`config.mk`:
```
export PLATFORM = ihp-sg13g2
export DESIGN_NAME = simple_err_mem_stream_ctrl_flat
export DESIGN_NICKNAME = d
export VERILOG_FILES = /design/src/rtl/simple_err_mem_stream_ctrl_if.sv /design/src/rtl/simple_err_mem_stream_ctrl.sv /design/src/flat_wrapper.sv
export SDC_FILE = /design/constraint.sdc
export NUM_CORES = 1
export LEC_CHECK = 0
export ABC_AREA = 1
export ABC_CLOCK_PERIOD_IN_PS = 2600
export BUFFER_PORTS_ARGS = -buffer_cell sg13g2_buf_2
export CAP_MARGIN = 15
export CORE_MARGIN = 30
export CORE_UTILIZATION = 40
export DETAILED_ROUTE_END_ITERATION = 10
export RECOVER_POWER = 25
export REMOVE_ABC_BUFFERS = 1
export SKIP_LAST_GASP = 1
export SLEW_MARGIN = 20
export SYNTH_ARGS = -nofsm -noshare
export SYNTH_HDL_FRONTEND = slang
export SYNTH_SLANG_ARGS = --single-unit
```
`constraint.sdc`:
```
create_clock -name clk -period 2.6 [get_ports clk]
set_clock_uncertainty 0.15 [all_clocks]
set_input_delay 0.52 -clock clk [delete_from_list [all_inputs] [get_ports clk]]
set_output_delay 0.52 -clock clk [all_outputs]
set_load 0.05 [all_outputs]
```
`src/rtl/simple_err_mem_stream_ctrl_if.sv`:
```
// Stream and single-port memory signals of the FIFO controller.
// The master side is the controller. The slave side is the environment: upstream, downstream and memory.
interface simple_err_mem_stream_ctrl_if #(
  parameter int WIDTH  = 32,
  parameter int ADDR_W = 6
);
  logic              in_valid;
  logic              in_ready;
  logic [WIDTH-1:0]  in_data;
  logic              out_valid;
  logic              out_ready;
  logic [WIDTH-1:0]  out_data;
  logic [ADDR_W-1:0] mem_addr;
  logic              mem_wr_en;
  logic              mem_rd_en;
  logic [WIDTH-1:0]  mem_wr_data;
  logic [WIDTH-1:0]  mem_rd_data;

  modport master (
    input  in_valid, in_data, out_ready, mem_rd_data,
    output in_ready, out_valid, out_data, mem_addr, mem_wr_en, mem_rd_en, mem_wr_data
  );

  modport slave (
    output in_valid, in_data, out_ready, mem_rd_data,
    input  in_ready, out_valid, out_data, mem_addr, mem_wr_en, mem_rd_en, mem_wr_data
  );
endinterface

```
`src/rtl/simple_err_mem_stream_ctrl.sv`:
```
// FIFO controller that uses an external single-port memory as storage.
// A 2-entry output buffer absorbs the memory's 1-cycle read latency.
module simple_err_mem_stream_ctrl #(
  parameter int WIDTH  = 32,
  parameter int ADDR_W = 6,
  parameter int DEPTH  = 64   // must equal 2**ADDR_W
) (
  input  logic                                clk,
  input  logic                                reset,
  simple_err_mem_stream_ctrl_if.master        bus,
  output logic [ADDR_W:0]                     level
);

  localparam int CNT_W = ADDR_W + 1;
  localparam logic [CNT_W-1:0] FULL = CNT_W'(DEPTH);

  logic [ADDR_W-1:0] wr_ptr_q, wr_ptr_d;
  logic [ADDR_W-1:0] rd_ptr_q, rd_ptr_d;
  logic [CNT_W-1:0]  mem_count_q, mem_count_d;
  logic              rd_inflight_q, rd_inflight_d;
  logic [1:0]        obuf_cnt_q, obuf_cnt_d;
  logic [WIDTH-1:0]  obuf_q [2];
  logic [WIDTH-1:0]  obuf_d [2];

  logic       pop;
  logic       push;
  logic       rd_go;
  logic       wr_go;
  logic [2:0] obuf_demand;
  logic [1:0] tail;

  // Port arbitration: a read wins whenever the output buffer has room for its return.
  always_comb begin
    pop         = reset && (obuf_cnt_q != 2'd0) && bus.out_ready;
    push        = rd_inflight_q;
    obuf_demand = {1'b0, obuf_cnt_q} + {2'b00, rd_inflight_q};
    rd_go       = reset && (mem_count_q != '0) && (obuf_demand < (3'd2 + {2'b00, pop}));
    wr_go       = reset && !rd_go && (mem_count_q < FULL) && bus.in_valid;
  end

  assign bus.in_ready    = reset && !rd_go && (mem_count_q < FULL);
  assign bus.out_valid   = reset && (obuf_cnt_q != 2'd0);
  assign bus.out_data    = obuf_q[0];
  assign bus.mem_rd_en   = rd_go;
  assign bus.mem_wr_en   = wr_go;
  assign bus.mem_wr_data = bus.in_data;
  assign bus.mem_addr    = !reset ? '0 : (rd_go ? rd_ptr_q : wr_ptr_q);

  assign level = reset ? (mem_count_q + CNT_W'(rd_inflight_q) + CNT_W'(obuf_cnt_q)) : '0;

  always_comb begin
    // NOTE: every output of this block gets a default first, so no path leaves a value held (no latch).
    wr_ptr_d      = wr_ptr_q;
    rd_ptr_d      = rd_ptr_q;
    mem_count_d   = mem_count_q;
    rd_inflight_d = rd_go;
    obuf_cnt_d    = obuf_cnt_q - {1'b0, pop} + {1'b0, push};
    obuf_d        = obuf_q;
    tail          = obuf_cnt_q - {1'b0, pop};

    if (wr_go) begin
      wr_ptr_d    = wr_ptr_q + 1'b1;
      mem_count_d = mem_count_q + 1'b1;
    end
    if (rd_go) begin
      rd_ptr_d    = rd_ptr_q + 1'b1;
      mem_count_d = mem_count_q - 1'b1;
    end

    // Pop shifts the head out first; a returning read then lands behind whatever remains.
    if (pop) begin
      obuf_d[0] = obuf_q[1];
    end
    if (push) begin
      obuf_d[tail[0]] = bus.mem_rd_data;
    end
  end

  // NOTE: state registers use <= so every flop samples pre-edge values regardless of block order.
  always_ff @(posedge clk) begin
    if (!reset) begin
      wr_ptr_q      <= '0;
      rd_ptr_q      <= '0;
      mem_count_q   <= '0;
      rd_inflight_q <= 1'b0;
      obuf_cnt_q    <= 2'd0;
    end else begin
      wr_ptr_q      <= wr_ptr_d;
      rd_ptr_q      <= rd_ptr_d;
      mem_count_q   <= mem_count_d;
      rd_inflight_q <= rd_inflight_d;
      obuf_cnt_q    <= obuf_cnt_d;
    end
  end

  // NOTE: buffer storage is not reset; obuf_cnt_q alone decides which entries are meaningful.
  always_ff @(posedge clk) begin
    obuf_q <= obuf_d;
  end

endmodule

```
`src/flat_wrapper.sv`:
```
// flat-port wrapper written by rule: the top's interface ports become plain ports
module simple_err_mem_stream_ctrl_flat 
#(
  parameter int WIDTH  = 32,
  parameter int ADDR_W = 6,
  parameter int DEPTH  = 64                          
)
  (clk, reset, level, bus_in_valid, bus_in_data, bus_out_ready, bus_mem_rd_data, bus_in_ready, bus_out_valid, bus_out_data, bus_mem_addr, bus_mem_wr_en, bus_mem_rd_en, bus_mem_wr_data);
  simple_err_mem_stream_ctrl_if #(.WIDTH(WIDTH), .ADDR_W(ADDR_W)) bus_i ();
  input  logic clk;
  input  logic reset;
  output logic [ADDR_W:0] level;
  input wire logic [$bits(bus_i.in_valid)-1:0] bus_in_valid;
  input wire logic [$bits(bus_i.in_data)-1:0] bus_in_data;
  input wire logic [$bits(bus_i.out_ready)-1:0] bus_out_ready;
  input wire logic [$bits(bus_i.mem_rd_data)-1:0] bus_mem_rd_data;
  output wire logic [$bits(bus_i.in_ready)-1:0] bus_in_ready;
  output wire logic [$bits(bus_i.out_valid)-1:0] bus_out_valid;
  output wire logic [$bits(bus_i.out_data)-1:0] bus_out_data;
  output wire logic [$bits(bus_i.mem_addr)-1:0] bus_mem_addr;
  output wire logic [$bits(bus_i.mem_wr_en)-1:0] bus_mem_wr_en;
  output wire logic [$bits(bus_i.mem_rd_en)-1:0] bus_mem_rd_en;
  output wire logic [$bits(bus_i.mem_wr_data)-1:0] bus_mem_wr_data;
  assign bus_i.in_valid = bus_in_valid;
  assign bus_i.in_data = bus_in_data;
  assign bus_i.out_ready = bus_out_ready;
  assign bus_i.mem_rd_data = bus_mem_rd_data;
  assign bus_in_ready = bus_i.in_ready;
  assign bus_out_valid = bus_i.out_valid;
  assign bus_out_data = bus_i.out_data;
  assign bus_mem_addr = bus_i.mem_addr;
  assign bus_mem_wr_en = bus_i.mem_wr_en;
  assign bus_mem_rd_en = bus_i.mem_rd_en;
  assign bus_mem_wr_data = bus_i.mem_wr_data;
  simple_err_mem_stream_ctrl #(.WIDTH(WIDTH), .ADDR_W(ADDR_W), .DEPTH(DEPTH)) u_core (.clk(clk), .reset(reset), .bus(bus_i), .level(level));
endmodule
```
`ihp-sg13g2_excerpts/config.mk`:
```
# Excerpt of ihp-sg13g2/config.mk
# A value set with ?= is a default, which the design's own settings replace.
export DONT_USE_CELLS += \
sg13g2_lgcp_1 \
sg13g2_sighold \
sg13g2_slgcp_1 \
sg13g2_dfrbp_2
export IO_PLACER_V ?= Metal2
export IO_PLACER_H ?= Metal3
export CORE_MARGIN ?= 17.5
export PLACE_DENSITY ?= 0.65
export MIN_ROUTING_LAYER    ?= Metal2
export MAX_ROUTING_LAYER    ?= Metal5
```
`ihp-sg13g2_excerpts/tech.lef`:
```
# Excerpt of ihp-sg13g2/lef/sg13g2_tech.lef
LAYER Metal2
  TYPE ROUTING ;
  DIRECTION VERTICAL ;
  PITCH 0.48 ;
  WIDTH 0.20 ;
END Metal2
LAYER Metal3
  TYPE ROUTING ;
  DIRECTION HORIZONTAL ;
  PITCH 0.42 ;
  WIDTH 0.20 ;
END Metal3
LAYER Metal4
  TYPE ROUTING ;
  DIRECTION VERTICAL ;
  PITCH 0.48 ;
  WIDTH 0.20 ;
END Metal4
LAYER Metal5
  TYPE ROUTING ;
  DIRECTION HORIZONTAL ;
  PITCH 0.42 ;
  WIDTH 0.20 ;
END Metal5
# Excerpt of ihp-sg13g2/lef/sg13g2_stdcell.lef
SITE CoreSite
  CLASS CORE ;
  SIZE 0.48 BY 3.78 ;
END CoreSite
```
`ihp-sg13g2_excerpts/setRC.tcl`:
```
# Excerpt of ihp-sg13g2/setRC.tcl
# Resistance in kohm and capacitance in pF, per um of wire. Final timing uses extracted values instead.
set_layer_rc -layer Metal2 -resistance 2.53519E-03 -capacitance 1.69121E-04
set_layer_rc -layer Metal3 -resistance 1.54329E-03 -capacitance 1.82832E-04
set_layer_rc -layer Metal4 -resistance 6.31424E-04 -capacitance 1.66454E-04
set_layer_rc -layer Metal5 -resistance 6.84051E-04 -capacitance 8.57431E-05
set_wire_rc -signal -resistance 2.07259E-03 -capacitance 1.73072E-04
set_wire_rc -clock -resistance 2.48603E-03 -capacitance 1.44812E-04
```
`ihp-sg13g2_excerpts/cells.lib`:
```
/* An excerpt, not the whole library; the values are those that the flow read. It holds, for a
   selection of cell families, the type with the most instances after synthesis (run 1). It also
   covers part of the worst setup path after synthesis (run 1). Delay tables are given for some arcs
   of that path. Further tables are examples, with their first few index points only. Everything
   else is left out. */
/* ihp-sg13g2/lib/sg13g2_stdcell_typ_1p20V_25C.lib */
library (sg13g2_stdcell_typ_1p20V_25C) {
  delay_model : table_lookup;
  capacitive_load_unit (1,pf);
  leakage_power_unit : "1pW";
  time_unit : "1ns";
  voltage_unit : "1V";
  input_threshold_pct_fall : 50;
  input_threshold_pct_rise : 50;
  nom_temperature : 25;
  nom_voltage : 1.2;
  output_threshold_pct_fall : 50;
  output_threshold_pct_rise : 50;
  slew_lower_threshold_pct_fall : 20;
  slew_lower_threshold_pct_rise : 20;
  slew_upper_threshold_pct_fall : 80;
  slew_upper_threshold_pct_rise : 80;
  operating_conditions (sg13g2_stdcell_typ_1p20V_25C) {
    process : 1;
    temperature : 25;
    voltage : 1.2;
  }
  power_lut_template (POWER_7x7ds1) {
    variable_1 : input_transition_time;
    variable_2 : total_output_net_capacitance;
  }
  lu_table_template (TIMING_DELAY_7x7ds1) {
    variable_1 : input_net_transition;
    variable_2 : total_output_net_capacitance;
  }
  power_lut_template (passive_POWER_7x1ds1) {
    variable_1 : input_transition_time;
  }
  cell (sg13g2_buf_1) {
    area : 7.2576;
    cell_leakage_power : 110.317;
    pin (X) {
      direction : "output";
      function : "A";
    }
    pin (A) {
      direction : "input";
      capacitance : 0.00226339;
    }
  }
  cell (sg13g2_buf_4) {
    area : 14.5152;
    pin (X) {
      direction : "output";
      function : "A";
      timing () {
        related_pin : "A";
        timing_sense : positive_unate;
        timing_type : combinational;
        cell_fall (TIMING_DELAY_7x7ds1) {
          index_1 ("0.0186, 0.0966, 0.174, 0.3294, 0.6408, 1.263, 2.5074");
          index_2 ("0.001, 0.0936, 0.156, 0.2592, 0.432, 0.72, 1.2");
          values ( \
            "0.0624446, 0.126646, 0.162059, 0.219971, 0.3164, 0.47678, 0.744084", \
            "0.0998451, 0.165055, 0.200625, 0.258456, 0.354944, 0.515315, 0.782426", \
            "0.124525, 0.191821, 0.227359, 0.285247, 0.381483, 0.541902, 0.809068", \
            "0.159644, 0.231784, 0.267445, 0.325087, 0.421314, 0.581694, 0.848629", \
            "0.206049, 0.287523, 0.324136, 0.381138, 0.476863, 0.636349, 0.903047", \
            "0.260422, 0.356317, 0.393672, 0.451581, 0.546171, 0.704788, 0.970741", \
            "0.316414, 0.433542, 0.476436, 0.536923, 0.632485, 0.792146, 1.05667" \
          );
        }
      }
    }
    pin (A) {
      direction : "input";
      capacitance : 0.00370215;
    }
  }
  cell (sg13g2_dfrbpq_1) {
    area : 48.9888;
    cell_leakage_power : 510.516;
    pin (Q) {
      direction : "output";
      function : "IQ";
    }
    pin (CLK) {
      direction : "input";
      capacitance : 0.00276968;
      internal_power () {
        rise_power (passive_POWER_7x1ds1) {
          index_1 ("0.0186, 0.0966, 0.174");
          values ( \
            "0.0110468, 0.0106605, 0.0106869" \
          );
        }
      }
    }
    pin (D) {
      direction : "input";
      capacitance : 0.00141962;
    }
    pin (RESET_B) {
      direction : "input";
      capacitance : 0.00508666;
    }
    ff (IQ,IQN) {
      clear : "RESET_B'";
      clocked_on : "CLK";
      next_state : "D";
    }
  }
  cell (sg13g2_mux2_1) {
    area : 18.144;
    cell_leakage_power : 246.339;
    pin (X) {
      direction : "output";
      function : "(!S*A0)+(S*A1)";
    }
    pin (A0) {
      direction : "input";
      capacitance : 0.00278055;
    }
    pin (A1) {
      direction : "input";
      capacitance : 0.00288461;
    }
    pin (S) {
      direction : "input";
      capacitance : 0.00505031;
    }
  }
  cell (sg13g2_nand2_1) {
    area : 7.2576;
    cell_leakage_power : 81.2456;
    pin (Y) {
      direction : "output";
      function : "!(A*B)";
      internal_power () {
        related_pin : "B";
        rise_power (POWER_7x7ds1) {
          index_1 ("0.0186, 0.0966, 0.174");
          index_2 ("0.001, 0.0234");
          values ( \
            "0.00191815, 0.00206323", \
            "0.00176814, 0.00192937", \
            "0.00188254, 0.00186873" \
          );
        }
      }
    }
    pin (A) {
      direction : "input";
      capacitance : 0.00288593;
    }
    pin (B) {
      direction : "input";
      capacitance : 0.00297812;
    }
  }
  cell (sg13g2_nand2_2) {
    area : 10.8864;
    pin (Y) {
      direction : "output";
      function : "!(A*B)";
      timing () {
        related_pin : "A";
        timing_sense : negative_unate;
        timing_type : combinational;
        cell_fall (TIMING_DELAY_7x7ds1) {
          index_1 ("0.0186, 0.0966, 0.174, 0.3294, 0.6408, 1.263, 2.5074");
          index_2 ("0.001, 0.0468, 0.078, 0.1296, 0.216, 0.36, 0.6");
          values ( \
            "0.027759, 0.128487, 0.194985, 0.3049, 0.488909, 0.795165, 1.30555", \
            "0.0486642, 0.169885, 0.237191, 0.347275, 0.531201, 0.837848, 1.34838", \
            "0.0604594, 0.205843, 0.277278, 0.388975, 0.572965, 0.879277, 1.39052", \
            "0.0763355, 0.262417, 0.345925, 0.467489, 0.655471, 0.962134, 1.4726", \
            "0.099341, 0.346731, 0.452737, 0.598365, 0.809961, 1.12933, 1.64114", \
            "0.131764, 0.467953, 0.607116, 0.796369, 1.05556, 1.42464, 1.97195", \
            "0.178595, 0.631576, 0.82412, 1.07624, 1.41814, 1.88283, 2.53313" \
          );
        }
      }
    }
    pin (A) {
      direction : "input";
      capacitance : 0.00559162;
    }
    pin (B) {
      direction : "input";
      capacitance : 0.00571313;
    }
  }
}
```
# [Use of the excerpt's cells after synthesis (run 1)]
[synth_cells_by_type] cell="nand2_1" count=92 total_area_um2=667.7
[synth_cells_by_type] cell="dfrbpq_1" count=86 total_area_um2=4213.0
[synth_cells_by_type] cell="buf_1" count=81 total_area_um2=587.9
[synth_cells_by_type] cell="mux2_1" count=32 total_area_um2=580.6
[synth_cells_by_type] cell="nand2_2" count=7 total_area_um2=76.2
[synth_cells_by_type] cell="buf_4" count=1 total_area_um2=14.5
[synth_cells_by_type] cell="other types (19)" count=212 total_area_um2=1859.7
[synth_cells_by_type] cell="total" count=511 total_area_um2=7999.7

# [Cell delays on the worst setup path before layout (run 1)]
# Ideal clock, no wire load.
[synth_path_start] path_type="input-to-output" input_arrival_ns=0.5200
[synth_arcs] cell="nor2b_2" arc="B_N -> Y" edge_in_out="rise -> rise" input_transition_ns=0.0000 load_pF=0.0557 arc_delay_ns=0.2304 t_out_ns=0.7504
[synth_arcs] cell="nand2_2" arc="A -> Y" edge_in_out="rise -> fall" input_transition_ns=0.2428 load_pF=0.0085 arc_delay_ns=0.0943 t_out_ns=0.8447
[synth_arcs] cell="nand3_1" arc="A -> Y" edge_in_out="fall -> rise" input_transition_ns=0.0722 load_pF=0.0058 arc_delay_ns=0.0585 t_out_ns=0.9032
[synth_arcs] cell="nand3_1" arc="A -> Y" edge_in_out="rise -> fall" input_transition_ns=0.0522 load_pF=0.0119 arc_delay_ns=0.1236 t_out_ns=1.0267
[synth_arcs] cell="buf_4" arc="A -> X" edge_in_out="fall -> fall" input_transition_ns=0.1237 load_pF=0.0353 arc_delay_ns=0.1329 t_out_ns=1.1596
[synth_arcs] cell="inv_1" arc="A -> Y" edge_in_out="fall -> rise" input_transition_ns=0.0445 load_pF=0.0060 arc_delay_ns=0.0429 t_out_ns=1.2025
[synth_arcs] cell="buf_2" arc="A -> X" edge_in_out="rise -> rise" input_transition_ns=0.0372 load_pF=0.0798 arc_delay_ns=0.1817 t_out_ns=1.3842
[synth_arcs] cell="nand2_1" arc="A -> Y" edge_in_out="rise -> fall" input_transition_ns=0.1708 load_pF=0.0031 arc_delay_ns=0.0780 t_out_ns=1.4622
[synth_arcs] cell="o21ai_1" arc="B1 -> Y" edge_in_out="fall -> rise" input_transition_ns=0.0572 load_pF=0.0500 arc_delay_ns=0.2150 t_out_ns=1.6772
[synth_capture] arrival_time_ns=1.6772 required_ns=1.9300 setup_slack_ns=0.2528

==> flow_summary.ini, run 1 <==
[routing]
drt-initial-drc-count = 121
drt_wl_total_um = 16500
wire_per_inst_um = 25.2
via_per_inst = 5.26
via_count = 3439
drt_first_pass_iters = 4
ant_nets = 0
drc = 0

[worst_setup_path]
crit_family = simple AND/OR/NAND/NOR gates
crit_chain = xor2_1 > nand2_1 > inv_1 > a21oi_1 > nand2b_1 > o21ai_1 > nand2_1 > nor2_1 > nand2_1 > nor2_1 > o21ai_1 > a21oi_1 > buf_2
critPathMaxStageDelay_ns = 0.24
cp_data_required_time_ns = 1.93
crit_top_cell = nand2_1
start_kind = flip-flop
slowest_stage = dfrbpq_1
crit_type = flip-flop to output port
endpoint_kind = output port
crit_buf_inv = 2
cp_max_fo = 6
arrival_ns = 1.75

[run]
max-cap-violations = 0

[die]
coreArea_um2 = 19700
die_h_um = 201
nWellTaps = 0
die_w_um = 201
num_rows = 37
dieArea_um2 = 40600
ioPinCount = 149
initial_core_util = 0.405

[final_layout]
finalNetCount = 714
syn_to_final_growth_pct = 22.0
fillers = 1157
seq_area_um2 = 4210
drive_gt1_frac = 0.171
multi_input_area_um2 = 2980
antennaDiodeCount = 0

[cts]
postCtsSetupRepairBufs = 0
cts_tree = done
clkSinkCount = 86
clkLatencyLatePin_ns = 0.29
ctsResizeCount = 0
clk_pin_slew_worst_paths_ns = 0.03
hold_buffers = 0
htreeDepth = 4
cts_inserted_buffers = 17
cts_root_buffer = buf_8
clockBufferDepth = 2

[logic_synthesis]
synthMuxAreaShare = 0.0726
synthTopCellsByCount = nand2_1 (92), dfrbpq_1 (86), buf_1 (81)
synthSimpleGateAreaFrac = 0.246
synth_comb_area_leader = simple AND/OR/NAND/NOR gates
synth_cells = 511
avgSynthCellArea_um2 = 15.7
ys_ff_latch = 86
synth_top_cell_by_area = dfrbpq_1
syn_area_um2 = 8000
synth_compound_area_frac = 0.0376
synth_area_leaders = dfrbpq_1 (53%), nand2_1 (8.3%), nand3_1 (8.2%), buf_1 (7.3%), mux2_1 (7.3%)
synth.most_common_cell = nand2_1
synth_warnings = 1
yosysSeqAreaShare = 0.527
synth-main-ff-cell = dfrbpq_1
synth_cell_types = 25
synth-xor-area-share = 0.0163
synth_top_area_frac = 0.527

[timing]
drv_fanout = 1
worst_slack_ns = 0.177
rsz0062_at_grt = no
tightest_slew_ns = 0.424
fmax_mhz = 413
period_needed_ns = 2.42
drv_slew = 0
slew_headroom = 0.831
finalHoldViolations = 0
post-route-period-util = 0.932
setup_violations = 0

[pwr]
power_mw = 5.97
power_switching_mw = 1.83
p_leak_nw = 678
p_per_area_nw_per_um2 = 612
power_frac_clock = 0.228
peakVddDrop_mv = 10.6
switching_share = 0.307
p_int_mw = 4.14
p_comb_frac = 0.306
p_seq_frac = 0.465

[run_status]
outcome = finished, violations left
violations = max-fanout violations

[place]
dp_hpwl_um = 13300
pre_cts_ws_ns = 0.344
gp_congestion = 0.529
io_buffers = 84

[global_routing]
grt.overflow.total = 0
grt_pass1_wl_um = 24200
grt_start_max_net_pins = 17
gr-usage-all-layers = 0.0544
first_global_vias = 3647
antenna_found_initial = 0

[worst_hold_path]
hold_path.class = flip-flop to flip-flop
==> per-layer routing <==
layer | GRT usage | vias up | wire, um
Metal4 | 0 | 24 | 97
Metal5 | 0.00350 | - | 342
Metal3 | 0.0928 | 48 | 7650
Metal1 | - | 1878 | -
Metal2 | 0.124 | 1489 | 8420
==> layout by cell type, fill, tap and decap left out <==
cell	n
a21oi_1	15
a22oi_1	1
buf_1	39
buf_16	16
buf_2	76
buf_8	1
dfrbpq_1	85
dfrbpq_2	1
inv_1	38
inv_2	2
mux2_1	32
nand2_1	92
nand2_2	7
nand2b_1	3
nand3_1	72
nand4_1	2
nor2_1	31
nor2_2	5
nor2b_1	3
nor2b_2	2
nor3_1	17
nor3_2	2
o21ai_1	17
tiehi	86
xnor2_1	6
xor2_1	3
==> cell type report <==
cell class,count,area share
Timing Repair Buffer,115,0.0996
Tie cell,86,0.0640
Sequential cell,86,0.432
Inverter,30,0.0171
Clock buffer,17,0.0768
Clock inverter,10,0.00558
Multi-Input combinational cell,310,0.305
==> through the flow <==
| stage | utilization | setup TNS (ns) | hold WS, ns | cell area (um^2) | cells |
|---|---|---|---|---|---|
| floorplan | - | -2.17 | 0.112 | 7980 | 512 |
| global placement | 0.454 | 0 | 0.146 | 8970 | 627 |
| detailed placement | 0.454 | 0 | 0.149 | 8970 | 627 |
| CTS | 0.495 | 0 | 0.157 | 9770 | 654 |
| global route | 0.494 | 0 | 0.164 | 9760 | 654 |
| finish | 0.494 | 0 | 0.158 | 9760 | 654 |
==> logic make-up after synthesis <==
group	count (synthesis)
other	1
buffers and inverters	114
xor gates and xnor gates	9
and+or+nand+nor	236
AOI/OAI and AO/OA	33
DFF	86
muxes	32
==> worst register-to-register path: stages (launching register included) <==
cell	delay (ns)
dfrbpq_1	0.24
nor2_1	0.07
nor2b_2	0.09
nand2_2	0.08
nand3_1	0.06
nand3_1	0.20
buf_1	0.22
xnor2_1	0.22
nor2_1	0.09
nand2_2	0.05
nand2_1	0.07
nand2_2	0.04
nand2_1	0.05
nand2_1	0.03
nor2b_1	0.08
==> registers in the layout (all words and copies together) (netlist names) <==
signal               flops
u_core.wr_ptr_q          6
u_core.rd_ptr_q          6
u_core.obuf_cnt_q        2
u_core.bus.out_data     32
u_core.mem_count_q       7
u_core.obuf_q           32
u_core.push              1
==> worst paths after layout <==
check,cells past startpoint,to,slack [ns],from
max,13,level[6],0.18,u_core.obuf_cnt_q[0]$_SDFF_PN0_
min reg2reg,1,u_core.rd_ptr_q[5]$_SDFFE_PN0P_,0.16,u_core.rd_ptr_q[5]$_SDFFE_PN0P_
min,1,u_core.rd_ptr_q[5]$_SDFFE_PN0P_,0.16,u_core.rd_ptr_q[5]$_SDFFE_PN0P_
max reg2reg,14,u_core.mem_count_q[5]$_SDFFE_PN0P_,0.71,u_core.obuf_cnt_q[0]$_SDFF_PN0_
==> power by group through the flow <==
stage	logic [mW]	clock network (mW)	registers [mW]
after floorplan	0.970	0	3.11
after global placement	1.85	0	2.78
after detailed placement	1.87	0	2.80
after CTS	1.89	1.40	2.79
after global routing	2.02	1.44	2.83
final	1.83	1.36	2.78
No activity file was read; power rests on OpenSTA's default activity.
==> run 2: changes to the inputs <==
CAP_MARGIN = not set   (was 15)
CORE_ASPECT_RATIO = 0.9   (was not set)
SETUP_SLACK_MARGIN = 0.5   (was not set)
==> run 2 against run 1 <==
Against the previous run: the run still ends with max-fanout violations unresolved; sequential power is essentially flat; largest cell class unchanged; routed wire length grew 6.3%; cell area is 5.3% higher; register-to-register slack about the same; clock power is essentially flat; via count up 6.9%; cell count increased by 4.6%; critical path depth did not move; core utilization is 2.8 points higher; sequential cell count is the same; worst hold slack improved by 0.0031 ns; global-route usage up 0.25 points.
==> flow_summary.ini, run 2 (same netlist as run 1, synthesis figures left out) <==
[run_status]
outcome = finished, violations left
violations = max-fanout violations

[pwr]
p_seq_frac = 0.452
p_per_area_nw_per_um2 = 600
p_leak_nw = 657
switching_share = 0.308
power_switching_mw = 1.90
peakVddDrop_mv = 6.17
p_comb_frac = 0.329
p_int_mw = 4.27
power_frac_clock = 0.220

[final_layout]
drive_gt1_frac = 0.215
fillers = 1107
final_cell_mix = nand2_1 (88), tiehi (86), dfrbpq_1 (79)
fin_area_um2 = 10300
multi_input_area_um2 = 3060
seq_area_um2 = 4230
syn_to_final_growth_pct = 28.5
antennaDiodeCount = 0
layout_commonest_cell = nand2_1
finalNetCount = 744

[cts]
clkSinkCount = 86
clkLatencyLatePin_ns = 0.29
hold_buffers = 0
clk_pin_slew_worst_paths_ns = 0.03
cts_root_buffer = buf_8
htreeDepth = 4
cts_tree = done
clockBufferDepth = 2
cts_inserted_buffers = 17

[global_routing]
grt.overflow.total = 0
grt_pass1_wl_um = 26100
first_global_vias = 3894
gr-usage-all-layers = 0.0569
antenna_found_initial = 0
grt_start_max_net_pins = 17

[worst_setup_path]
crit_cells = 13
crit_buf_inv = 2
cp_data_required_time_ns = 1.93
cp_max_fo = 3
arrival_ns = 1.59
crit_family = simple AND/OR/NAND/NOR gates
crit_type = flip-flop to output port
endpoint_kind = output port
start_kind = flip-flop
r2r_slack_ns = 0.70
critPathMaxStageDelay_ns = 0.19
r2r_cells = 16
crit_chain = xor2_1 > nand2_1 > inv_2 > a21oi_2 > nand2b_1 > o21ai_1 > nand2_2 > nor2_2 > nand2_2 > nor2_2 > o21ai_1 > a21oi_2 > buf_8
slowest_stage = dfrbpq_2

[die]
ioPinCount = 149
dieArea_um2 = 40600
initial_core_util = 0.406
nWellTaps = 0
coreArea_um2 = 19700
die_w_um = 209
die_h_um = 194
num_rows = 35

[routing]
drt_first_pass_iters = 4
drt-initial-drc-count = 156
via_count = 3675
drc = 0
wire_per_inst_um = 25.7
ant_nets = 0
via_per_inst = 5.37
drt_wl_total_um = 17600

[place]
dp_hpwl_um = 13500
gp_congestion = 0.539
place_area_um2 = 8960
pre_cts_ws_ns = 0.293
io_buffers = 84

[timing]
rsz0062_at_grt = yes
slew_headroom = 0.844
fmax_mhz = 442
finalHoldViolations = 0
tightest_slew_ns = 0.390
period_needed_ns = 2.26
drv_slew = 0
fin_hold_ws_ns = 0.161
worst_slack_ns = 0.340
post-route-period-util = 0.869
drv_fanout = 1
setup_violations = 0

[worst_hold_path]
hold_path_depth = 2
hold_path.class = flip-flop to flip-flop

[run]
max-cap-violations = 0
==> run 2: changes by cell type in the layout (fill, tap and decap cells not counted), sizes merged <==
cell / previous run / this run
buf: 132 / 162
==> run 2: layout make-up <==
cell class              count  share of cell area
flip-flops and latches     86               0.411
multi-input cells         310               0.297
inverters                  30              0.0175
clock buffers              17              0.0729
tie cells                  86              0.0607
clock inverters            10             0.00530
repair buffers            145               0.135
==> run 2: layer usage <==
layer / routed length (um) / share of wire / vias up / global-route usage
Metal5: 192 / 0.011 / - / 0.00252
Metal4: 244 / 0.014 / 16 / 0
Metal3: 8050 / 0.46 / 74 / 0.0963
Metal2: 9070 / 0.52 / 1646 / 0.133
Metal1: - / - / 1939 / -
==> run 2: worst paths after layout <==
kind,start,endpoint
worst max-delay path,u_core.obuf_cnt_q[0]$_SDFF_PN0_,level[6]
worst min-delay path,u_core.rd_ptr_q[0]$_SDFFE_PN0P_,u_core.rd_ptr_q[0]$_SDFFE_PN0P_
worst min register to register,u_core.rd_ptr_q[0]$_SDFFE_PN0P_,u_core.rd_ptr_q[0]$_SDFFE_PN0P_
worst max register to register,u_core.obuf_cnt_q[0]$_SDFF_PN0_,u_core.mem_count_q[5]$_SDFFE_PN0P_
==> run 2: metrics by stage <==
| step | instances | util | power (mW) | setup TNS, ns |
|---|---|---|---|---|
| 6_report | 684 | 0.522 | 6.17 | 0 |
| 4_1_cts | 675 | 0.512 | 6.15 | 0 |
| 3_5_place_dp | 626 | 0.455 | 4.68 | 0 |
| 2_1_floorplan | 512 | - | 4.08 | -2.17 |
| 3_3_place_gp | 626 | 0.455 | 4.64 | 0 |
| 5_1_grt | 684 | 0.522 | 6.47 | 0 |
==> run 2: power by group through the flow <==
stage | registers, mW | logic (mW) | clock network (mW)
detailed placement | 2.80 | 1.88 | 0
floorplan | 3.11 | 0.970 | 0
CTS | 2.78 | 1.99 | 1.38
finish | 2.79 | 2.03 | 1.36
global placement | 2.79 | 1.85 | 0
global route | 2.83 | 2.21 | 1.43
==> run 2: timing repair <==
item                       CTS  global route
setup endpoints to repair   13            15
resized for setup           25            32
pin swaps                    9            11
setup buffers               22             9
==> run 2: worst register-to-register path, delay by kind of cell (launching register included) <==
family | cells | stage delay, ns
flops | 1 | 0.19
xor+xnor | 1 | 0.23
simple gates | 12 | 0.72
buf+inv | 3 | 0.50
==> run 3: changes to the inputs <==
SETUP_SLACK_MARGIN = 0.05   (was 0.5)
==> run 3 against run 2 <==
Against the previous run: the flow still finishes with violations (max-fanout violations); cell area decreased by 4.9%; sequential share of layout area increased by 2.0 points; clock-buffer cell count unchanged; critical path depth decreased by 4; register-to-register slack about the same; combinational power decreased by 9%; sequential power about the same; setup slack got worse by 0.073 ns; clock power about the same; power decreased by 2.8%.
==> flow_summary.ini, run 3 (same netlist as run 1, synthesis figures left out) <==
[run_status]
violations = max-fanout violations
outcome = finished, violations left

[cts]
clkLatencyLatePin_ns = 0.29
cts_inserted_buffers = 17
cts_tree = done
clk_pin_slew_worst_paths_ns = 0.03
clockBufferDepth = 2
clkSinkCount = 86
cts_root_buffer = buf_8
htreeDepth = 4

[worst_setup_path]
crit_family = simple AND/OR/NAND/NOR gates
crit_start = reset
reg2reg_to = u_core.mem_count_q[5]$_SDFFE_PN0P_
cp_max_fo = 7
start_kind = input pin
crit_chain = buf_2 > nor2b_1 > nand2_1 > nand3_1 > nand3_1 > inv_1 > nand2_1 > o21ai_1 > buf_2
regToRegStartpoint = u_core.mem_count_q[1]$_SDFFE_PN0P_
critPathMaxStageDelay_ns = 0.24
r2r_cells = 14
r2r_slack_ns = 0.70
endpoint_kind = output port
crit_type = input pin to output port
crit_cells = 9
arrival_ns = 1.66
cp_data_required_time_ns = 1.93
crit_buf_inv = 3
slowest_stage = nand3_1

[global_routing]
first_global_vias = 3810
gr-usage-all-layers = 0.0554
grt.overflow.total = 0
antenna_found_initial = 0
grt_pass1_wl_um = 25400
grt_start_max_net_pins = 17

[place]
gp_congestion = 0.539
pre_cts_ws_ns = 0.293
place_area_um2 = 8960
dp_hpwl_um = 13500
io_buffers = 84

[pwr]
p_leak_nw = 675
p_per_area_nw_per_um2 = 613
peakVddDrop_mv = 5.37

[die]
num_rows = 35
initial_core_util = 0.406
die_h_um = 194
ioPinCount = 149
coreArea_um2 = 19700
die_w_um = 209
nWellTaps = 0
dieArea_um2 = 40600

[routing]
drt-initial-drc-count = 164
drc = 0
wire_per_inst_um = 25.7
drt_first_pass_iters = 5
wl_metal3_um = 7950
route.metal4.wl_um = 214
via_count = 3503
via_per_inst = 5.36
ant_nets = 0
drt_wl_total_um = 16800
wl_metal2_um = 8460

[final_layout]
drive_gt1_frac = 0.177
finalCoreUtilization = 0.496
fin_area_um2 = 9770
final_cell_mix = nand2_1 (93), tiehi (86), dfrbpq_1 (84)
fillers = 1146
antennaDiodeCount = 0
finalNetCount = 714
syn_to_final_growth_pct = 22.2
layout_commonest_cell = nand2_1

[worst_hold_path]
hp-start = u_core.rd_ptr_q[0]$_SDFFE_PN0P_
whs_endpoint = u_core.rd_ptr_q[0]$_SDFFE_PN0P_
hold_path_depth = 2
hold_path.class = flip-flop to flip-flop

[timing]
drv_slew = 0
tightest_slew_ns = 0.391
finalHoldViolations = 0
setup_violations = 0
fmax_mhz = 429
drv_fanout = 1
slew_headroom = 0.844
rsz0062_at_grt = no
period_needed_ns = 2.33
worst_slack_ns = 0.267
post-route-period-util = 0.897

[run]
max-cap-violations = 0
[run 3: repair_timing]
| item | in CTS | in global routing |
|---|---|---|
| hold buffers | 0 | 0 |
| setup buffers | 0 | 1 |
| hold endpoints to repair | 0 | 0 |
| endpoints found under the setup margin | 0 | 2 |
| resized for setup | 0 | 5 |
[run 3: per-stage QoR]
stage / hold slack, ns / TNS (ns) / instances / total power, mW
after floorplan: 0.112 / -2.17 / 512 / 4.08
after global placement: 0.147 / 0 / 626 / 4.64
after detailed placement: 0.155 / 0 / 626 / 4.68
after CTS: 0.160 / 0 / 653 / 6.06
after global routing: 0.173 / 0 / 654 / 6.30
final: 0.159 / 0 / 654 / 5.99
[run 3: routing by layer]
metal,track usage,share of wire
Metal5,0.00252,0.011
Metal3,0.0955,0.47
Metal2,0.127,0.50
Metal4,0,0.013
[run 3: final cells by class]
cell class,instances,area (um^2),area share
clock buffers,17,749,0.0767
clock inverters,10,54.4,0.00557
inverters,30,167,0.0171
multi-input cells,310,2980,0.305
flip-flops and latches,86,4220,0.431
tie cells,86,624,0.0639
repair buffers,115,983,0.101
[run 3: worst min-delay path, stage by stage (launching register included)]
cell and delay, ns:
dfrbpq_1 0.18, nor2_1 0.06, nor3_1 0.04
[run 3: how the worst max path moves through the flow]
stage | endpoint | slack [ns]
after global placement | bus_mem_addr[2] | 0.37
after floorplan | bus_mem_addr[1] | -0.06
after detailed placement | bus_mem_addr[4] | 0.29
after global routing | level[6] | 0.06
final | bus_mem_addr[3] | 0.27
after CTS | level[6] | 0.13
[run 3: where the power goes]
part	internal [mW]	switching (mW)	total (mW)
clock	0.931	0.424	1.36
combinational	0.647	1.21	1.85
sequential	2.57	0.208	2.78
total	4.15	1.84	5.99
